===== src/rtl/vm_vend_ctrl_pkg.sv =====
// Shared types for the vending controller: coin and status codes, the one-hot
// controller state with its bit-index enum, and coin value decoding.
package vm_vend_ctrl_pkg;

    localparam int unsigned COIN_UNITS_W = 3;

    typedef enum logic [1:0] {
        NO_COINS = 2'd0,
        NICKEL   = 2'd1,
        DIME     = 2'd2,
        QUARTER  = 2'd3
    } coins_t;

    typedef enum logic [1:0] {
        NO_STATUS    = 2'd0,
        AVAILABE     = 2'd1,
        OUT_OF_STOCK = 2'd2,
        ERROR        = 2'd3
    } status_t;

    typedef enum logic [2:0] {
        IDLE_I     = 3'd0,
        COLLECT_I  = 3'd1,
        CHECK_I    = 3'd2,
        DISPENSE_I = 3'd3,
        CHANGE_I   = 3'd4
    } vm_ctrl_state_idx_t;

    typedef enum logic [4:0] {
        IDLE     = 5'b00001,
        COLLECT  = 5'b00010,
        CHECK    = 5'b00100,
        DISPENSE = 5'b01000,
        CHANGE   = 5'b10000
    } vm_ctrl_state_t;

    // Coin value in nickel units.
    function automatic logic [COIN_UNITS_W-1:0] coin_units(coins_t c);
        case (c)
            NICKEL:  return 3'd1;
            DIME:    return 3'd2;
            QUARTER: return 3'd5;
            default: return 3'd0;
        endcase
    endfunction

endpackage


===== src/rtl/vm_item_table.sv =====
// Per-slot price and stock storage: one config write port, one combinational
// read port and one stock decrement port.
module vm_item_table
    import vm_vend_ctrl_pkg::*;
#(
    parameter int unsigned NUM_ITEMS = 8,
    parameter int unsigned COUNT_W   = 4,
    parameter int unsigned CREDIT_W  = 8,
    localparam int unsigned IW       = $clog2(NUM_ITEMS)
) (
    input  logic                clk,
    input  logic                reset,
    input  logic                cfg_we,
    input  logic [IW-1:0]       cfg_item,
    input  logic [CREDIT_W-1:0] cfg_cost,
    input  logic [COUNT_W-1:0]  cfg_count,
    input  logic [IW-1:0]       rd_item,
    output logic [CREDIT_W-1:0] rd_cost_c,
    output logic [COUNT_W-1:0]  rd_count_c,
    input  logic                dec_en,
    input  logic [IW-1:0]       dec_item
);

    logic [CREDIT_W-1:0] cost_q  [NUM_ITEMS];
    logic [COUNT_W-1:0]  count_q [NUM_ITEMS];

    always_ff @(posedge clk) begin
        if (reset) begin
            for (int unsigned i = 0; i < NUM_ITEMS; i++) begin
                cost_q[IW'(i)]  <= '0;
                count_q[IW'(i)] <= '0;
            end
        end else begin
            if (cfg_we && (32'(cfg_item) < NUM_ITEMS)) begin
                cost_q[cfg_item]  <= cfg_cost;
                count_q[cfg_item] <= cfg_count;
            end
            if (dec_en && (32'(dec_item) < NUM_ITEMS)) begin
                count_q[dec_item] <= count_q[dec_item] - COUNT_W'(1);
            end
        end
    end

    // Out-of-range slots read as empty and free.
    always_comb begin
        rd_cost_c  = '0;
        rd_count_c = '0;
        if (32'(rd_item) < NUM_ITEMS) begin
            rd_cost_c  = cost_q[rd_item];
            rd_count_c = count_q[rd_item];
        end
    end

endmodule


===== src/rtl/vm_vend_ctrl.sv =====
// Vending machine controller: coin collection, product selection against the
// item table, single-cycle dispense pulse and greedy coin change.
module vm_vend_ctrl
    import vm_vend_ctrl_pkg::*;
#(
    parameter int unsigned NUM_ITEMS = 8,
    parameter int unsigned COUNT_W   = 4,
    parameter int unsigned CREDIT_W  = 8,
    localparam int unsigned IW       = $clog2(NUM_ITEMS)
) (
    input  logic                clk,
    input  logic                reset,
    input  logic                coin_valid,
    input  logic [1:0]          coin,
    input  logic                select_valid,
    input  logic [IW-1:0]       select,
    input  logic                cancel,
    input  logic                cfg_we,
    input  logic [IW-1:0]       cfg_item,
    input  logic [CREDIT_W-1:0] cfg_cost,
    input  logic [COUNT_W-1:0]  cfg_count,
    output logic                coin_reject,
    output logic                dispense_valid,
    output logic [IW-1:0]       dispense_item,
    output logic                change_valid,
    output logic [1:0]          change_coin,
    output logic [CREDIT_W-1:0] credit,
    output logic [1:0]          status,
    output logic                busy
);

    localparam int unsigned SUM_W = CREDIT_W + 3;

    vm_ctrl_state_t      state, state_d;
    status_t             status_d;
    coins_t              change_coin_d, chg_coin_c;
    logic [CREDIT_W-1:0] credit_d, credit_acc_c, cost_c;
    logic [COUNT_W-1:0]  count_c;
    logic [IW-1:0]       sel_q, sel_d, dispense_item_d;
    logic                coin_reject_d, dispense_valid_d, change_valid_d, busy_d;
    logic                tbl_we_c, dec_en_c, coin_ok_c;
    logic [SUM_W-1:0]    credit_ext_c, coin_sum_c;

    vm_item_table #(
        .NUM_ITEMS (NUM_ITEMS),
        .COUNT_W   (COUNT_W),
        .CREDIT_W  (CREDIT_W)
    ) u_item_table (
        .clk        (clk),
        .reset      (reset),
        .cfg_we     (tbl_we_c),
        .cfg_item   (cfg_item),
        .cfg_cost   (cfg_cost),
        .cfg_count  (cfg_count),
        .rd_item    (sel_q),
        .rd_cost_c  (cost_c),
        .rd_count_c (count_c),
        .dec_en     (dec_en_c),
        .dec_item   (sel_q)
    );

    // Coin acceptance against saturation, and greedy change coin choice.
    always_comb begin
        credit_ext_c = SUM_W'(credit);
        coin_sum_c   = credit_ext_c + SUM_W'(coin_units(coins_t'(coin)));
        coin_ok_c    = coin_valid && (coins_t'(coin) != NO_COINS) &&
                       (coin_sum_c[SUM_W-1:CREDIT_W] == '0);
        credit_acc_c = coin_ok_c ? coin_sum_c[CREDIT_W-1:0] : credit;
        chg_coin_c   = (credit_ext_c >= SUM_W'(5)) ? QUARTER :
                       (credit_ext_c >= SUM_W'(2)) ? DIME : NICKEL;
    end

    always_comb begin
        state_d          = state;
        credit_d         = credit;
        status_d         = status_t'(status);
        sel_d            = sel_q;
        coin_reject_d    = 1'b0;
        dispense_valid_d = 1'b0;
        dispense_item_d  = dispense_item;
        change_valid_d   = 1'b0;
        change_coin_d    = coins_t'(change_coin);
        tbl_we_c         = 1'b0;
        dec_en_c         = 1'b0;
        case (state)
            IDLE: begin
                tbl_we_c = cfg_we;
                credit_d = credit_acc_c;
                if (coin_valid) begin
                    if (coin_ok_c) begin
                        state_d = COLLECT;
                    end else begin
                        coin_reject_d = 1'b1;
                        status_d      = ERROR;
                    end
                end
            end
            COLLECT: begin
                credit_d = credit_acc_c;
                if (coin_valid && !coin_ok_c) begin
                    coin_reject_d = 1'b1;
                    status_d      = ERROR;
                end
                // Select sees the credit including this cycle's coin.
                if (cancel) begin
                    state_d = (credit_acc_c != '0) ? CHANGE : IDLE;
                end else if (select_valid) begin
                    if (32'(select) >= NUM_ITEMS) begin
                        status_d = ERROR;
                    end else begin
                        sel_d   = select;
                        state_d = CHECK;
                    end
                end
            end
            CHECK: begin
                coin_reject_d = coin_valid;
                if (count_c == '0) begin
                    status_d = OUT_OF_STOCK;
                    state_d  = COLLECT;
                end else if (credit < cost_c) begin
                    status_d = ERROR;
                    state_d  = COLLECT;
                end else begin
                    credit_d         = credit - cost_c;
                    dec_en_c         = 1'b1;
                    status_d         = AVAILABE;
                    dispense_valid_d = 1'b1;
                    dispense_item_d  = sel_q;
                    state_d          = DISPENSE;
                end
            end
            DISPENSE: begin
                coin_reject_d = coin_valid;
                state_d       = (credit != '0) ? CHANGE : IDLE;
            end
            CHANGE: begin
                coin_reject_d = coin_valid;
                if (credit == '0) begin
                    state_d = IDLE;
                end else begin
                    change_valid_d = 1'b1;
                    change_coin_d  = chg_coin_c;
                    credit_d       = credit - CREDIT_W'(coin_units(chg_coin_c));
                    if (credit_d == '0) begin
                        state_d = IDLE;
                    end
                end
            end
            default: begin
                state_d  = IDLE;
                credit_d = '0;
            end
        endcase
    end

    assign busy_d = state_d[CHECK_I] | state_d[DISPENSE_I] | state_d[CHANGE_I];

    always_ff @(posedge clk) begin
        if (reset) begin
            state          <= IDLE;
            credit         <= '0;
            status         <= NO_STATUS;
            sel_q          <= '0;
            coin_reject    <= 1'b0;
            dispense_valid <= 1'b0;
            dispense_item  <= '0;
            change_valid   <= 1'b0;
            change_coin    <= NO_COINS;
            busy           <= 1'b0;
        end else begin
            state          <= state_d;
            credit         <= credit_d;
            status         <= status_d;
            sel_q          <= sel_d;
            coin_reject    <= coin_reject_d;
            dispense_valid <= dispense_valid_d;
            dispense_item  <= dispense_item_d;
            change_valid   <= change_valid_d;
            change_coin    <= change_coin_d;
            busy           <= busy_d;
        end
    end

endmodule


===== config.mk =====
export PLATFORM = asap7
export DESIGN_NAME = vm_vend_ctrl
export DESIGN_NICKNAME = d
export VERILOG_FILES = /design/src/rtl/vm_vend_ctrl_pkg.sv /design/src/rtl/vm_item_table.sv /design/src/rtl/vm_vend_ctrl.sv
export SDC_FILE = /design/constraint.sdc
export NUM_CORES = 1
export LEC_CHECK = 0
export BUFFER_PORTS_ARGS = -buffer_cell BUFx2_ASAP7_75t_R
export CAP_MARGIN = 40
export CORE_UTILIZATION = 50
export CORNER = BC
export DETAILED_ROUTE_END_ITERATION = 7
export PLACE_DENSITY = 0.74
export SLEW_MARGIN = 20
export SYNTH_ARGS = -nofsm -noshare
export SYNTH_HDL_FRONTEND = slang
export SYNTH_SLANG_ARGS = --single-unit

===== constraint.sdc =====
# times in ps, capacitances in fF
create_clock -name clk -period 390 [get_ports clk]
set_clock_uncertainty 10 [all_clocks]
set_input_delay 58.5 -clock clk [delete_from_list [all_inputs] [get_ports clk]]
set_output_delay 58.5 -clock clk [all_outputs]
set_load 10 [all_outputs]

# == Word level (Yosys, flattened, before mapping) ==
# Memories as Yosys holds them, arrays and structs flattened. A register that Yosys moved wholly into a read port is not among the register bits.
# Cells that the tools add are included.
# word_totals
ff_bits,27
ramBits,96
in_bits,26
output_inout_bits,19
elab_cells,130
mem_count,2
# classes
add_sub_neg,4
order_cmp,3
n_eq_ne,20
muxes,58
n_bitwise,8
reduce_logical,24
# memory_table
memory,words,word_bits,read_ports,rd_clocked_by_memory_dff,write_ports,line,text
u_item_table.cost_q,8,8,1,1,8,vm_item_table.sv:24,logic [CREDIT_W-1:0] cost_q [NUM_ITEMS];
u_item_table.count_q,8,4,1,1,8,vm_item_table.sv:25,logic [COUNT_W-1:0] count_q [NUM_ITEMS];
# ops
op,count
2-to-1 mux 5 bit,8
2-to-1 mux 8 bit,5
case mux 8 bit (4 select lines),1
2-to-1 mux 3 bit,9
case mux 5 bit (5 select lines),1
2-to-1 mux 1 bit,19
case mux 3 bit (3 select lines),2
logical NOT 8 bit,2
2-to-1 mux 4 bit,4
nonzero test 8 bit,2
2-to-1 mux 2 bit,7
inequality test 2 bit (second input constant),7
AND reduction 4 bit,3
adder 8 x 3 -> 9 bit,1
equality test 2 bit (second input constant),4
greater-or-equal comparator 8 x 2 -> 1 bit (second input constant),1
greater-or-equal comparator 8 x 3 -> 1 bit (second input constant),1
less-than comparator 8 bit,1
OR reduction 4 bit,2
OR reduction 8 bit,1
subtractor 8 x 3 -> 8 bit,1
subtractor 8 bit,1
inequality test 3 bit (second input constant),2
inverter 1 bit,6
20 further kinds,26

# == Longest topological paths before layout ==
# Gate-level depths: netlist (run 1).
# logic_depth
ltp_word,14
depth_mapped,18

# == Hierarchy ==
# Synthesis (run 1) repeated with hierarchy kept, for this count alone.
# hier_totals
cells_unflattened,998
hier_area_um2,116.655
# modules_own_cells
module,n_inst,cells_per_inst,area_per_inst_um2
vm_item_table,1,731,84.418
vm_vend_ctrl,1,267,32.236

# == Least setup slack after synthesis (run 1) ==
# No wires, ideal clock.
# synth_timing
path_type,register to register
startpoint,reg with a tool-made name
endpoint,reg credit[6]
arrival_ps,394.4
slack_ps,-24.5
path_stages_with_launch,18
n_path_buf,4
period_less_slack_ps,414.5
path_cell_list,DFFHQNx1 -> BUFx6f -> BUFx2 -> BUFx2 -> NAND2x1 -> OA211x2 -> OR3x1 -> AND3x1 -> FAx1 -> INVx1 -> AND2x2 -> OA33x2 -> AOI22x1 -> AOI211x1 -> AO21x1 -> BUFx6f -> AO221x1 -> OA211x2
# synth_lines
item,line,text
end signal: assignment,vm_vend_ctrl.sv:173,credit <= credit_d;
end: declaration,vm_vend_ctrl.sv:27,"output logic [CREDIT_W-1:0] credit,"

==> results.toml, run 1 <==
[synthesis]
syn-num-nets = 943
syn-mean-instance-area_um2 = 0.121
ys_top_cells_by_area = "DFFHQNx1 (33%), OA211x2 (7.6%), AO21x1 (6.9%)"
yosys.area.top_type_share_pct = 33.0
syn_inst = 914
synth_area_um2 = 110
ys_seq_area_share_pct = 33.0
netlist_top_cells_count = "DFFHQNx1 (125), INVx1 (115), AO21x1 (87)"
synth_async_sr_flop_share_pct = 0
synth_top_area_cell = "DFFHQNx1"
synth_cell_types = 47
ys.flop_type = "DFFHQNx1"
ys_warn_count = 1
synth-seq-cells = 125
yosys.cell_count.top_type = "DFFHQNx1"

[finish]
fillCellCount = 1102
nNetsFinal = 972
syn2layout_area_growth_pct = 8.62
num_antenna_cells = 0
drive_above_1_share_pct = 31.0
multi_input_area_um2 = 63.2
fin_cells = 1063
seqCellArea_um2 = 36.5

[global_routing]
grt_max_degree = 80
grt_pass1_wl_mm = 3.80
grt_pass1_vias = 7552
grt_overflow = 0
grt_use_total_pct = 10.4

[clock_network]
root_buffer = "BUFx4"
clkLatencyLatePin_ps = 66
cts_tree = "built"
numClockSinks = 125
clkSlewWorstSetupHoldPaths_ps = 12
h-tree-depth = 4
cts_made_buffers = 17
clock_path_buffers = 2

[placed_design]
place_inst = 1031
numPortBuffers = 44
place.gp.congestion = 0.602
dp_hpwl_mm = 1.72

[route]
wirelength_mm = 2.44
drtIter0Drc = 321
vias = 8455
drcViolationCount = 0
ant_nets = 0
first_pass_iters = 4
wl_per_cell_um = 2.29
viasPerCell = 7.95

[die]
pin_count = 45
start_util_pct = 51.1
rows = 54
die_y_um = 16.9
dieArea_um2 = 284
die_w_um = 16.9
coreArea_um2 = 216

[min_path]
worstHoldEndpoint = "state[2]"
worstHoldStart = "select_valid"
hold_depth = 2
hold_path_class = "in -> reg"

[run]
maxCapViolCount = 0

[worst_setup_path]
ff2ff_path_depth = 15
worstPathArrival_ps = 421
r2r-end = "u_item_table.count_q[0][1]"
endpoint_kind = "flop"
crit_required_ps = 433
path_class = "reg -> reg"
setup.worst_path.start_class = "flop"
critical_path.max_fanout = 27
ff2ff_setup_slack_ps = 12

[power_and_ir_drop]
p_leak_nw = 84.9
finalPower_mw = 1.58
vdd_drop_max_uv = 5660
p_per_area_nw_per_um2 = 13200

[sta]
slew_viol_final = 0
min_period_ps = 378
whs_ps = 3.97
final_hold_viol_count = 0
rsz0062_at_grt = "false"
finalSetupViolations = 0
finalCritPeriodShare_pct = 96.8
worst_pin_slew_ps = 181
fmax_ghz = 2.65
max-slew-margin-rel_pct = 43.3

[outcome]
outcome = "completed"
-- cell families (layout without fill, tap and decap cells) --
family,Yosys count,after routing,share of synthesized area [%]
compound gates,300,300,30.4
simple gates,290,290,23.7
buf+inv,179,220,9.83
flops,125,125,33.0
xor+xnor,16,16,2.33
fa+ha+maj,4,4,0.674
-- report_power, final --
part           internal, mW  switching (mW)  total (mW)  leakage [nW]
combinational         0.221           0.255       0.476          59.6
sequential            0.535          0.0270       0.563          20.6
clock                 0.301           0.240       0.542          4.65
total                  1.06           0.522        1.58          84.9
-- layout make-up --
cell class / instances / area share [%]
clock buffers: 19 / 3.20
clock inverters: 12 / 1.74
inverters: 117 / 4.33
multi-input cells: 610 / 52.7
flip-flops and latches: 125 / 30.4
well taps: 108 / 2.63
repair buffers: 72 / 4.98
-- layout by cell type, fill, tap and decap left out, types with 7 or more instances in the layout --
cell type / Yosys / routed
AND2x2: 26 / 26
AND3x1: 62 / 61
XNOR2x2: 15 / 15
OR2x2: 7 / 7
OA211x2: 72 / 72
OA21x2: 48 / 48
NOR2x1: 47 / 47
AO32x1: 9 / 9
AO21x1: 87 / 84
DFFHQNx1: 125 / 124
NAND2x1: 69 / 68
OR3x1: 53 / 53
BUFx2: 50 / 45
BUFx10: 0 / 16
AND5x1: 8 / 8
INVx1: 115 / 115
AO221x1: 19 / 19
BUFx3: 3 / 21
OAI21x1: 36 / 36
-- worst max-delay path by stage --
stage,depth (start not counted),to,startpoint,slack (ps)
after floorplan,17,credit[6],flop,-4
after global placement,15,u_item_table.count_q[5][0],flop,7
after detailed placement,15,u_item_table.count_q[1][0],flop,4
after CTS,15,u_item_table.count_q[4][2],flop,4
after global routing,15,u_item_table.count_q[0][1],flop,2
final,15,u_item_table.count_q[0][1],flop,12
-- layer usage --
metal	up-vias	global-route usage [%]	routed length (µm)
M6	0	0	0
M4	44	2.74	280
M5	0	2.24	43
M3	613	21.1	1200
M7	-	0	0
M2	4529	24.6	910
M1	3269	-	-
-- sequential cells by signal, summed over array words and instances (netlist names), named ones only --
signal	count
u_item_table.cost_q	64
u_item_table.count_q	32
credit	8
state	4
dispense_item	3
sel_q	3
change_coin	2
status	2
busy	1
change_valid	1
coin_reject	1
dispense_valid	1
-- through the flow --
| step | setup slack, ps | utilization (%) | cell area, µm² | TNS [ps] |
|---|---|---|---|---|
| floorplan | -3.94 | - | 111 | -3.94 |
| global placement | 6.93 | 52.7 | 114 | 0 |
| detailed placement | 3.98 | 52.7 | 114 | 0 |
| CTS | 4.30 | 55.5 | 120 | 0 |
| global route | 2.22 | 55.6 | 120 | 0 |
| finish | 12.3 | 55.6 | 120 | 0 |
-- critical path: stages (launching register included) --
cell and delay, ps:
DFFHQNx1 42, BUFx6f 20, INVx3 10, OA211x2 27, OR3x1 24, AND3x2 19, FAx1 23, INVx1 16
AND2x2 18, OA33x2 25, AOI22x1 20, AO211x2 32, NAND2x2 11, INVx4 16, AND5x1 33, AO221x1 16
-- repair_timing --
action,CTS,global route
resized for setup,0,4
setup endpoints to repair,0,17
endpoints found under the hold margin,1,0
hold buffers,1,0
setup buffers,0,0
Note: power is estimated with default switching activity, not from simulation.
==> inputs of run 2 (changes only) <==
--- a/config.mk
+++ b/config.mk
@@ -14,4 +14,6 @@
 export SLEW_MARGIN = 20
 export SYNTH_ARGS = -nofsm -noshare
 export SYNTH_HDL_FRONTEND = slang
+export SYNTH_HIERARCHICAL = 1
+export SYNTH_MINIMUM_KEEP_SIZE = 0
 export SYNTH_SLANG_ARGS = --single-unit
==> results.toml, run 2 <==
[outcome]
outcome = "finished with violations"
violations = "setup timing"

[global_routing]
grt_pass1_wl_mm = 4.24
grt_max_degree = 47
grt_overflow = 0
grt_pass1_vias = 8387
grt_use_total_pct = 10.9

[finish]
final_area_um2 = 133
mostFrequentLayoutCells = "INVx1 (140), DFFHQNx1 (121), NAND2x1 (91)"
num_antenna_cells = 0
drive_above_1_share_pct = 34.7
fin_util_pct = 57.7
syn2layout_area_growth_pct = 13.9
mostFrequentLayoutCell = "INVx1"
fin_cells = 1203
regMostFlops = "u_item_table/cost_q"
largestRegisters = "u_item_table/cost_q (64), u_item_table/count_q (32), credit (8)"
largest_reg_flops = 64
nNetsFinal = 1111

[min_path]
worstHoldStart = "coin_valid"
hold_depth = 2
worstHoldEndpoint = "coin_reject"
hold_path_class = "in -> reg"

[synthesis]
synth-compound-area-share_pct = 28.4
synth-adder-area-share_pct = 1.27
synth_top_area_cell = "DFFHQNx1"
synth_async_sr_flop_share_pct = 0
synthXorXnorAreaFrac_pct = 1.82
yosys.cell_count.top_type = "INVx1"
ys_seq_area_share_pct = 30.5
synth_comb_area_leader = "compound AO/OA/AOI/OAI gates"
syn-mean-instance-area_um2 = 0.117
syn-num-nets = 1030
synth-seq-cells = 122
syn_inst = 998
yosys.area.top_type_share_pct = 30.5
synth_cell_types = 45
ys_top_cells_by_area = "DFFHQNx1 (30%), OA211x2 (8.1%), NAND2x1 (7.4%)"
ys_warn_count = 33
synth_area_um2 = 117
yosys.area_share.simple_pct = 26.6
ys.flop_type = "DFFHQNx1"
netlist_top_cells_count = "INVx1 (145), DFFHQNx1 (122), NAND2x1 (99)"

[worst_setup_path]
crit_required_ps = 429
setup.worst_path.start_class = "flop"
worstPathArrival_ps = 449
critical_path.max_fanout = 6
endpoint_kind = "flop"
worstReg2RegStart = "sel_q[1]"
path_class = "reg -> reg"
r2r-end = "credit[7]"
ff2ff_path_depth = 20
ff2ff_setup_slack_ps = -20

[sta]
slew_viol_final = 0
whs_ps = 6.54
finalCritPeriodShare_pct = 105
worst_pin_slew_ps = 134
final_hold_viol_count = 0
layout_setup_ws_ps = -19.9
finalSetupViolations = 29
min_period_ps = 410
max-slew-margin-rel_pct = 58.1
tns_ps = -213
rsz0062_at_grt = "true"
fmax_ghz = 2.44

[die]
pin_count = 45
rows = 56
start_util_pct = 50.7
coreArea_um2 = 230
die_w_um = 17.3
dieArea_um2 = 298
die_y_um = 17.3

[power_and_ir_drop]
finalPower_mw = 1.62
vdd_drop_max_uv = 5820
p_per_area_nw_per_um2 = 12200
p_leak_nw = 103

[clock_network]
cts_made_buffers = 17
h-tree-depth = 4
numClockSinks = 122
cts.hold.buffers_added = 0
clock_path_buffers = 2
cts_tree = "built"
clkLatencyLatePin_ps = 64
clkSlewWorstSetupHoldPaths_ps = 13
root_buffer = "BUFx4"

[placed_design]
place.gp.congestion = 0.586
pre_cts_ws_ps = -30.3
dpl_cell_area_um2 = 123
dp_hpwl_mm = 1.90
numPortBuffers = 44
place_inst = 1148

[route]
ant_nets = 0
dr_wl_m3_mm = 1.32
vias = 9521
wl_per_cell_um = 2.28
wl_m2_mm = 1.03
first_pass_iters = 4
wl_m4_um = 328
drtIter0Drc = 272
wirelength_mm = 2.74
viasPerCell = 7.91
drcViolationCount = 0

[run]
maxCapViolCount = 0
==> run 2: cell types whose count changed in the layout (fill, tap and decap cells not counted), sizes merged, moves of 12 or more <==
cell and change:
OR3 +36, AOI21 +18, NOR2 -28, AO221 -12, INV +34, NAND2 +29
BUF +68
==> run 2: where the power goes <==
| group | total (mW) | internal, mW | leakage, nW | switching, mW |
|---|---|---|---|---|
| clock network | 0.585 | 0.357 | 5.22 | 0.228 |
| logic | 0.485 | 0.220 | 78.0 | 0.266 |
| registers | 0.548 | 0.522 | 20.1 | 0.0254 |
==> run 2: layout make-up <==
cell class / instances / area, µm²
fillers: 1190 / 97.4
multi-input cells: 650 / 68.5
flip-flops and latches: 122 / 35.6
repair buffers: 137 / 12.7
inverters: 149 / 6.85
clock buffers: 22 / 4.71
well taps: 112 / 3.27
clock inverters: 9 / 1.09
repair inverters: 2 / 0.0875
==> run 2: per-layer routing <==
layer	vias to the layer above	track usage, %	part of all wire, %
M7	-	0	0
M6	0	0	0
M5	0	2.14	2.0
M4	72	2.79	12
M3	739	21.8	48
M2	5104	26.6	38
M1	3606	-	-
==> run 2: timing repair <==
item / in CTS / in global routing
cloned: 3 / 2
resized for setup: 15 / 21
pin swaps: 8 / 22
setup buffers: 6 / 13
setup endpoints to repair: 39 / 36
==> run 2: kinds of logic (layout without fill, tap and decap cells) <==
group / count (synthesis) / count (layout)
AOI/OAI and AO/OA: 294 / 294
xor gates and xnor gates: 13 / 13
adders and majority gates: 8 / 8
buffers and inverters: 226 / 319
DFF: 122 / 122
and+or+nand+nor: 335 / 335
==> run 2: worst max path at each step <==
stage	startpoint	end
floorplan	sel_q[0]	u_item_table/count_q[1][3]
global placement	sel_q[1]	credit[7]
detailed placement	sel_q[1]	credit[6]
CTS	sel_q[1]	credit[7]
global route	sel_q[1]	credit[7]
finish	sel_q[1]	credit[7]
==> run 2: critical path: stages (launching register included) <==
cell and delay, ps:
DFFHQNx2 49, INVx4 14, BUFx6f 15, NAND2x1 5, OA211x2 27, AO21x1 16
OA21x2 17, INVx2 7, FAx1 18, FAx1 20, INVx1 12, FAx1 25
INVx1 14, FAx1 18, INVx1 16, MAJx2 23, MAJx2 20, XOR2x2 19
OA211x2 22, AO21x1 17, AOI21x1 8
==> inputs of run 3 (changes only) <==
--- a/config.mk
+++ b/config.mk
@@ -5,6 +5,7 @@
 export SDC_FILE = /design/constraint.sdc
 export NUM_CORES = 1
 export LEC_CHECK = 0
+export ABC_AREA = 1
 export BUFFER_PORTS_ARGS = -buffer_cell BUFx2_ASAP7_75t_R
 export CAP_MARGIN = 40
 export CORE_UTILIZATION = 50
==> results.toml, run 3 <==
[outcome]
outcome = "finished with violations"
violations = "setup timing"

[finish]
largestRegisters = "u_item_table/cost_q (64), u_item_table/count_q (32), credit (8)"
num_antenna_cells = 0
nNetsFinal = 1070
syn2layout_area_growth_pct = 14.4
mostFrequentLayoutCell = "INVx1"
fillCellCount = 1186
drive_above_1_share_pct = 24.3
largest_reg_flops = 64
mostFrequentLayoutCells = "INVx1 (154), AO21x1 (134), DFFHQNx1 (122)"
regMostFlops = "u_item_table/cost_q"

[route]
wl_m2_um = 930
wirelength_mm = 2.45
viasPerCell = 7.45
drtIter0Drc = 231
drcViolationCount = 0
wl_per_cell_um = 2.11
ant_nets = 0
first_pass_iters = 6
vias = 8651
dr_wl_m3_mm = 1.20
wl_m4_um = 289
highest_layer = "M5"

[min_path]
hold_path_class = "in -> reg"
worstHoldStart = "coin_valid"

[synthesis]
netlist_top_cells_count = "INVx1 (161), AO21x1 (134), DFFHQNx1 (122)"
ys_seq_area_share_pct = 31.9
synth_async_sr_flop_share_pct = 0
synth-compound-area-share_pct = 30.2
synth-adder-area-share_pct = 1.22
synth_area_um2 = 112
ys_warn_count = 33
yosys.area.top_type_share_pct = 31.9
synth_cell_types = 47
synthXorXnorAreaFrac_pct = 1.88
yosys.cell_count.top_type = "INVx1"
syn-num-nets = 991
ys.flop_type = "DFFHQNx1"
synth-seq-cells = 122
syn_inst = 959
yosys.area_share.simple_pct = 23.1
synth_top_area_cell = "DFFHQNx1"
syn-mean-instance-area_um2 = 0.116
ys_top_cells_by_area = "DFFHQNx1 (32%), AO21x1 (11%), NAND2x1 (7.0%)"
synth_comb_area_leader = "compound AO/OA/AOI/OAI gates"

[worst_setup_path]
startpoint = "sel_q[0]"
max_stage_delay_ps = 39
critPathSlowestCell = "DFFHQNx1"
path_delay_family = "compound AO/OA/AOI/OAI gates"
worstPathArrival_ps = 454
path_class = "reg -> reg"
timing.critical_path.buf_inv = 5
worstReg2RegStart = "sel_q[0]"
setup.worst_path.start_class = "flop"
endpoint_kind = "flop"
critical_path.max_fanout = 6
crit_required_ps = 432
crit_chain = "INVx2 > BUFx6f > AO21x1 > AO21x1 > AO21x1 > NAND2x1 > NAND2x1 > FAx1 > FAx1 > INVx1 > FAx1 > INVx1 > OA22x2 > AO21x1 > AO221x2 > NOR2x2 > AND3x2 > NAND2x1 > INVx2 > NOR2x2 > AOI22x1 > NAND2x1"

[global_routing]
grt_max_degree = 37
grt_overflow = 0
grt_pass1_vias = 7809
grt_use_total_pct = 10.5
grt_pass1_wl_mm = 3.85

[die]
start_util_pct = 50.4
die_y_um = 16.9
rows = 55
pin_count = 45
die_w_um = 16.9
dieArea_um2 = 287
coreArea_um2 = 221

[clock_network]
numClockSinks = 122
clock_path_buffers = 2
cts.hold.buffers_added = 0
cts_tree = "built"
cts_made_buffers = 17
root_buffer = "BUFx4"
h-tree-depth = 4
clkSlewWorstSetupHoldPaths_ps = 12
clkLatencyLatePin_ps = 65

[power_and_ir_drop]
vdd_drop_max_uv = 4330
p_leak_nw = 91.6
p_per_area_nw_per_um2 = 11100
finalPower_mw = 1.42

[placed_design]
place.gp.congestion = 0.600
numPortBuffers = 44
dp_hpwl_mm = 1.76
pre_cts_ws_ps = -28.9

[sta]
min_period_ps = 412
finalSetupViolations = 37
layout_setup_ws_ps = -21.7
worst_pin_slew_ps = 102
final_hold_viol_count = 0
tns_ps = -532
slew_viol_final = 0
max-slew-margin-rel_pct = 68.0
finalCritPeriodShare_pct = 106
rsz0062_at_grt = "true"
fmax_ghz = 2.43

[run]
maxCapViolCount = 0
## run 3: final cells by class
cell class / instances / area (µm²) / area share [%]
Sequential cell: 122 / 35.6 / 27.9
Inverter: 179 / 8.66 / 6.78
Tap cell: 110 / 3.21 / 2.51
Timing Repair inverter: 2 / 0.131 / 0.103
Timing Repair Buffer: 111 / 9.40 / 7.36
Clock inverter: 6 / 0.627 / 0.491
Clock buffer: 26 / 6.17 / 4.83
Multi-Input combinational cell: 605 / 63.9 / 50.1
## run 3: stage by stage
step / area (µm²) / utilization, % / hold slack (ps) / cells
floorplan: 113 / - / 28.7 / 959
global placement: 119 / 53.9 / 30.9 / 1116
detailed placement: 119 / 53.9 / 31.6 / 1116
CTS: 128 / 57.7 / 4.63 / 1162
global route: 128 / 57.7 / 0.608 / 1161
finish: 128 / 57.7 / 1.12 / 1161
## run 3: power breakdown
group | internal, mW | switching (mW) | total [mW]
logic | 0.0856 | 0.136 | 0.221
registers | 0.493 | 0.0108 | 0.503
clock network | 0.466 | 0.226 | 0.691
## run 3: cells by family (layout without fill, tap and decap cells)
logic type | after synthesis | in the layout
AOI/OAI and AO/OA | 315 | 315
and+or+nand+nor | 270 | 270
buffers and inverters | 232 | 324
DFF | 122 | 122
xor gates and xnor gates | 13 | 13
adders and majority gates | 7 | 7
## run 3: path summary, 6_finish.rpt
| path | to | slack (ps) | cells past startpoint |
|---|---|---|---|
| setup / recovery | u_item_table/count_q[2][3] | -22 | 22 |
| hold reg to reg | status[1] | 33 | 1 |
| setup reg to reg | u_item_table/count_q[2][3] | -22 | 22 |
| hold / removal | coin_reject | 1 | 3 |
## run 3: repair_timing
action | in CTS | in global routing
pin swaps | 5 | 4
endpoints found under the setup margin | 32 | 43
setup buffers | 11 | 0
gates cloned | 3 | 0
resized for setup | 17 | 1
endpoints found under the hold margin | 0 | 0
## run 3: worst reg2reg max path, delay by kind of cell (launching register included)
kind,cells,stage delay (ps)
adder cells (fa/ha/maj),3,56
AND/OR/NAND/NOR,7,105
AO/OA/AOI/OAI,7,115
flip-flops,1,39
buffers and inverters,5,74
## run 3: per-layer routing
layer / GRT usage [%] / up-vias
M4: 2.89 / 41
M5: 1.87 / 0
M7: 0 / -
M6: 0 / 0
M2: 24.8 / 4638
M3: 21.6 / 599
M1: - / 3373
